$ cat src/rtl/tfe_pkg.sv
// Shared types and hash helper for the TFE hash stream producer.
package tfe_pkg;

    localparam logic [15:0] HASH_MULT = 16'h9E37;

    typedef enum logic [1:0] {
        IDLE,
        SEND,
        GAP
    } state_t;

    typedef struct packed {
        logic        last;
        logic [15:0] hash;
    } hash_entry_t;

    function automatic logic [15:0] tfe_hash(input logic [15:0] s1);
        logic [15:0] p;
        p = s1 * HASH_MULT;
        return p ^ (p >> 8);
    endfunction

endpackage

$ cat src/rtl/tfe_hash_fifo.sv
// Synchronous FIFO with occupancy count; read data is the current head entry.
module tfe_hash_fifo #(
    parameter int W     = 17,
    parameter int DEPTH = 8
) (
    input  logic                     clk,
    input  logic                     rst,
    input  logic                     wr_en,
    input  logic [W-1:0]             wr_data,
    input  logic                     rd_en,
    output logic [W-1:0]             rd_data,
    output logic [$clog2(DEPTH):0]   count
);

    localparam int AW = $clog2(DEPTH);
    localparam int CW = AW + 1;

    logic [W-1:0]  mem [DEPTH];
    logic [AW-1:0] wr_ptr;
    logic [AW-1:0] rd_ptr;

    always_ff @(posedge clk) begin
        if (wr_en) begin
            mem[wr_ptr] <= wr_data;
        end
    end

    always_ff @(posedge clk or posedge rst) begin
        if (rst) begin
            wr_ptr <= '0;
            rd_ptr <= '0;
            count  <= '0;
        end else begin
            if (wr_en) begin
                wr_ptr <= wr_ptr + AW'(1);
            end
            if (rd_en) begin
                rd_ptr <= rd_ptr + AW'(1);
            end
            count <= count + CW'(wr_en) - CW'(rd_en);
        end
    end

    assign rd_data = mem[rd_ptr];

`ifndef SYNTHESIS
    a_no_overflow: assert property (@(posedge clk) disable iff (rst)
        !(wr_en && !rd_en && count == CW'(DEPTH)));
    a_no_underflow: assert property (@(posedge clk) disable iff (rst)
        !(rd_en && count == '0));
`endif

endmodule

$ cat src/rtl/tfe_hash_gen.sv
// TFE hash producer: hashes key words, buffers them and emits paced groups.
//   state | meaning
//   IDLE  | waiting for the first entry of a group
//   SEND  | popping one entry per cycle until the group's last entry
//   GAP   | forced idle for GAP_CYC cycles after a group
module tfe_hash_gen
    import tfe_pkg::*;
#(
    parameter int KEY_W      = 32,
    parameter int HASH_W     = 16,
    parameter int FIFO_DEPTH = 8,
    parameter int GAP_CYC    = 4
) (
    input  logic              clk,
    input  logic              rst,
    input  logic [KEY_W-1:0]  i_key,
    input  logic              i_key_valid,
    input  logic              i_key_last,
    output logic              o_key_ready,
    input  logic              i_out_stall,
    output logic [HASH_W-1:0] o_hash,
    output logic              o_hash_valid,
    output logic              o_hash_last,
    output logic              o_group_done,
    output logic [15:0]       o_group_cnt
);

    localparam int CW = $clog2(FIFO_DEPTH) + 1;
    localparam int GW = $clog2(GAP_CYC) + 1;

    logic        accept;
    logic        s1_valid;
    logic        s1_last;
    logic [15:0] s1_val;

    hash_entry_t        wr_entry;
    hash_entry_t        rd_entry;
    logic [HASH_W:0]    rd_raw;
    logic [CW-1:0]      fifo_count;
    logic [CW-1:0]      count_next;

    state_t        state, state_next;
    logic [GW-1:0] gap_cnt, gap_next;
    logic          pop;

    assign accept = i_key_valid && o_key_ready;

    always_ff @(posedge clk or posedge rst) begin
        if (rst) begin
            s1_valid <= 1'b0;
            s1_last  <= 1'b0;
            s1_val   <= '0;
        end else begin
            s1_valid <= accept;
            if (accept) begin
                s1_val  <= i_key[31:16] ^ i_key[15:0];
                s1_last <= i_key_last;
            end
        end
    end

    // The second pipeline register is the FIFO entry itself, so a hash is
    // poppable the cycle after it is written.
    assign wr_entry.last = s1_last;
    assign wr_entry.hash = tfe_hash(s1_val);

    tfe_hash_fifo #(
        .W     (HASH_W + 1),
        .DEPTH (FIFO_DEPTH)
    ) u_fifo (
        .clk     (clk),
        .rst     (rst),
        .wr_en   (s1_valid),
        .wr_data (wr_entry),
        .rd_en   (pop),
        .rd_data (rd_raw),
        .count   (fifo_count)
    );

    assign rd_entry = hash_entry_t'(rd_raw);

    always_ff @(posedge clk or posedge rst) begin
        if (rst) begin
            state   <= IDLE;
            gap_cnt <= '0;
        end else begin
            state   <= state_next;
            gap_cnt <= gap_next;
        end
    end

    always_comb begin
        state_next = state;
        gap_next   = gap_cnt;
        pop        = 1'b0;
        case (state)
            IDLE, SEND: begin
                if (fifo_count != '0 && !i_out_stall) begin
                    pop = 1'b1;
                    if (rd_entry.last) begin
                        state_next = GAP;
                        gap_next   = GW'(GAP_CYC - 1);
                    end else begin
                        state_next = SEND;
                    end
                end
            end
            GAP: begin
                if (gap_cnt == '0) begin
                    state_next = IDLE;
                end else begin
                    gap_next = gap_cnt - GW'(1);
                end
            end
            default: state_next = IDLE;
        endcase
    end

    // Credit counts the entry in S1 plus the FIFO, looking one cycle ahead.
    assign count_next = fifo_count + CW'(s1_valid) - CW'(pop);

    always_ff @(posedge clk or posedge rst) begin
        if (rst) begin
            o_key_ready  <= 1'b0;
            o_hash       <= '0;
            o_hash_valid <= 1'b0;
            o_hash_last  <= 1'b0;
            o_group_done <= 1'b0;
            o_group_cnt  <= '0;
        end else begin
            o_key_ready  <= ({1'b0, count_next} + (CW+1)'(accept)) < (CW+1)'(FIFO_DEPTH);
            o_hash_valid <= pop;
            o_hash_last  <= pop && rd_entry.last;
            o_group_done <= o_hash_last;
            if (pop) begin
                o_hash <= rd_entry.hash;
                if (state == IDLE) begin
                    o_group_cnt <= 16'd1;
                end else if (o_group_cnt != 16'hFFFF) begin
                    o_group_cnt <= o_group_cnt + 16'd1;
                end
            end
        end
    end

`ifndef SYNTHESIS
    a_last_has_valid: assert property (@(posedge clk) disable iff (rst)
        o_hash_last |-> o_hash_valid);
`endif

endmodule
$ cat config.mk
export PLATFORM = ihp-sg13g2
export DESIGN_NAME = tfe_hash_gen
export DESIGN_NICKNAME = d
export VERILOG_FILES = /design/src/rtl/tfe_pkg.sv /design/src/rtl/tfe_hash_fifo.sv /design/src/rtl/tfe_hash_gen.sv
export SDC_FILE = /design/constraint.sdc
export NUM_CORES = 1
export LEC_CHECK = 0
export ABC_CLOCK_PERIOD_IN_PS = 2500
export BUFFER_PORTS_ARGS = -buffer_cell sg13g2_buf_1
export CAP_MARGIN = 20
export CORE_MARGIN = 20
export CORE_UTILIZATION = 55
export CTS_CLUSTER_SIZE = 6
export DETAILED_ROUTE_END_ITERATION = 12
export PLACE_DENSITY = 0.89
export SLEW_MARGIN = 10
export SYNTH_ARGS = -nofsm -noshare
export SYNTH_HDL_FRONTEND = slang
export SYNTH_SLANG_ARGS = --single-unit
export TNS_END_PERCENT = 30
$ cat constraint.sdc
create_clock -name clk -period 2.5 [get_ports clk]
set_input_delay 0.125 -clock clk [delete_from_list [all_inputs] [get_ports clk]]
set_output_delay 0.125 -clock clk [all_outputs]
set_load 0.02 [all_outputs]
==> flow_summary.ini <==
[run_status]
status = finished, violations left
violations = setup timing

[floorplan]
nWellTaps = 0
io-pin-count = 73
rows = 53
fp.dieH_um = 244
dieArea_um2 = 59600
core_area_um2 = 40900
start_util = 0.561
dieWidth_um = 244

[cells_and_area]
layout_common_cells = 401 x buf_1, 193 x dfrbpq_1, 136 x tiehi
drive_above_1_share = 0.0995
diodes = 0
multiInputGateArea_um2 = 12000
nNetsFinal = 1941
ff_latch_area_um2 = 10100
final_util = 0.713
syn_to_final_growth_pct = 27.1
mostFrequentLayoutCell = buf_1
fillers = 1576

[routing]
wl_per_cell_um = 30.9
first_pass_iters = 5
finalWirelength_um = 59100
post_drt_via_cell_ratio = 6.80
ant_nets = 0
route.vias.total = 13000
drt_iter0_markers = 1420
drc = 0

[sta]
hold_viol_final = 0
fin_skew_ns = 0.0145
timing.fmax_mhz = 343
fanout_violations = 0
fin_crit_sh = 1.17
setup_violations = 82
rsz0062_at_grt = yes
maxSlewViolCount = 0
relSlewSlack = 0.720
layout_setup_ws_ns = -0.419
period_needed_ns = 2.92
worst_pin_slew_ns = 0.701

[worst_setup_path]
cp.required_ns = 2.66
crit_fanout = 8
crit_type = reg2reg
arrival_ns = 3.07
r2r_cells = 19
worstSetupStartpointType = flop
cp-end-kind = flop

[synth]
synth_cell_types = 33
synth-seq-cells = 205
synth_cells = 1363
seq_area_frac_synth = 0.438
synth_top_area_cell = dfrbpq_1
synth_top_area_frac = 0.438
synth_area_leaders = dfrbpq_1 44%, xnor2_1 7.7%, mux2_1 7.6%
syn_avg_cell_area_um2 = 16.8
ys_warn_count = 1
synth-main-ff-cell = dfrbpq_1
synth_area_um2 = 22900

[clock_network]
clkLatencyLatePin_ns = 0.31
cts_tree = done
cts_sinks = 205
h-tree-depth = 3
cts_made_buffers = 44
clockBufferDepth = 3
clk_pin_slew_ns = 0.02
cts-root-buf = buf_8

[place]
portBuffers = 72
hpwl_um = 37300
routabilityCongestion = 0.550

[grt]
grt_antenna_before_repair = 0
grt_pass1_vias = 12000
grt_overflow = 0
grt_pass1_wl_um = 88800
grt_usage = 0.128
grt_start_max_net_pins = 9

[min_path]
hold_depth = 3
hold_class = in2reg

[job]
cap_viol_max_count = 0
flip-flops by register name (all words and copies together) (netlist names):
signal / cells
o_hash: 16
o_group_done: 1
u_fifo.mem: 136
gap_cnt: 3
s1_last: 1
u_fifo.rd_ptr: 3
o_group_cnt: 16
o_key_ready: 1
u_fifo.count: 4
state: 2
s1_valid: 1
s1_val: 16
o_hash_last: 1
u_fifo.wr_ptr: 3
o_hash_valid: 1
logic make-up after synthesis:
logic type      synth area share
flops                      0.438
other cells             0.000316
simple gates               0.157
mux                        0.132
buf+inv                   0.0482
xor+xnor                  0.0975
compound gates             0.126
synthesized netlist by cell type, drive strengths merged, types with 7 or more instances:
| cell type | n |
|---|---|
| buf | 121 |
| nand2b | 23 |
| xnor2 | 122 |
| nor2 | 129 |
| inv | 24 |
| and2 | 31 |
| o21ai | 130 |
| nand3 | 27 |
| mux2 | 96 |
| a21oi | 106 |
| nand2 | 111 |
| mux4 | 34 |
| xor2 | 32 |
| nor4 | 14 |
| or2 | 15 |
| nor3 | 15 |
| a221oi | 21 |
| a21o | 17 |
| nand4 | 7 |
| nor2b | 42 |
| a22oi | 22 |
| dfrbpq | 205 |
path summary, 6_finish.rpt:
check | start | end | slack [ns]
min reg2reg | o_hash_last | o_group_done | 0.20
max reg2reg | s1_val[6] | u_fifo.mem[1][6] | -0.42
min in group asynchronous | rst | u_fifo.count[1] | 0.21
max | s1_val[6] | u_fifo.mem[1][6] | -0.42
min | i_key[13] | s1_val[13] | 0.03
max in group asynchronous | rst | o_hash[7] | 1.52
layer usage:
layer | wire (µm) | track usage
Metal2 | 30600 | 0.356
Metal3 | 21500 | 0.162
Metal4 | 6900 | 0.0190
Metal5 | 61 | 0
area by class of cell:
class                           count  area share
Multi-Input combinational cell   1012       0.412
Sequential cell                   205       0.345
Timing Repair Buffer              481       0.134
Clock buffer                       49      0.0695
Tie cell                          136      0.0339
Inverter                           24     0.00460
Clock inverter                      2    0.000560
timing repair:
action,in CTS,in global routing
setup buffers,53,16
cloned,0,0
resized for setup,53,40
endpoints found under the hold margin,1,0
pin swaps,48,44
endpoints found under the setup margin,83,136
hold buffers,1,0
through the flow:
stage	TNS, ns	instances	instance area (µm²)	worst slack, ns	hold WS, ns
2_1_floorplan	-1.79	1498	23900	-0.113	0.251
3_3_place_gp	-4.42	1795	26200	-0.199	0.193
3_5_place_dp	-12.07	1795	26200	-0.419	0.195
4_1_cts	-3.02	1898	28900	-0.138	0.0110
5_1_grt	-33.55	1909	29200	-0.587	0.0163
6_report	-17.52	1909	29200	-0.419	0.0298
critical path, cell delays in order, from the launching register on:
cell	delay (ns)
dfrbpq_2	0.22
buf_1	0.09
xnor2_1	0.16
a21oi_1	0.07
o21ai_1	0.14
xor2_1	0.22
buf_1	0.12
and2_1	0.10
a221oi_1	0.11
xnor2_1	0.17
a221oi_1	0.18
o21ai_1	0.07
buf_2	0.11
a221oi_1	0.25
a221oi_1	0.17
buf_2	0.12
xnor2_1	0.11
xnor2_1	0.14
buf_8	0.12
o21ai_1	0.11
Power is not shown: default switching activity piles up to over one toggle a cycle in this logic, so the estimate is an artifact.
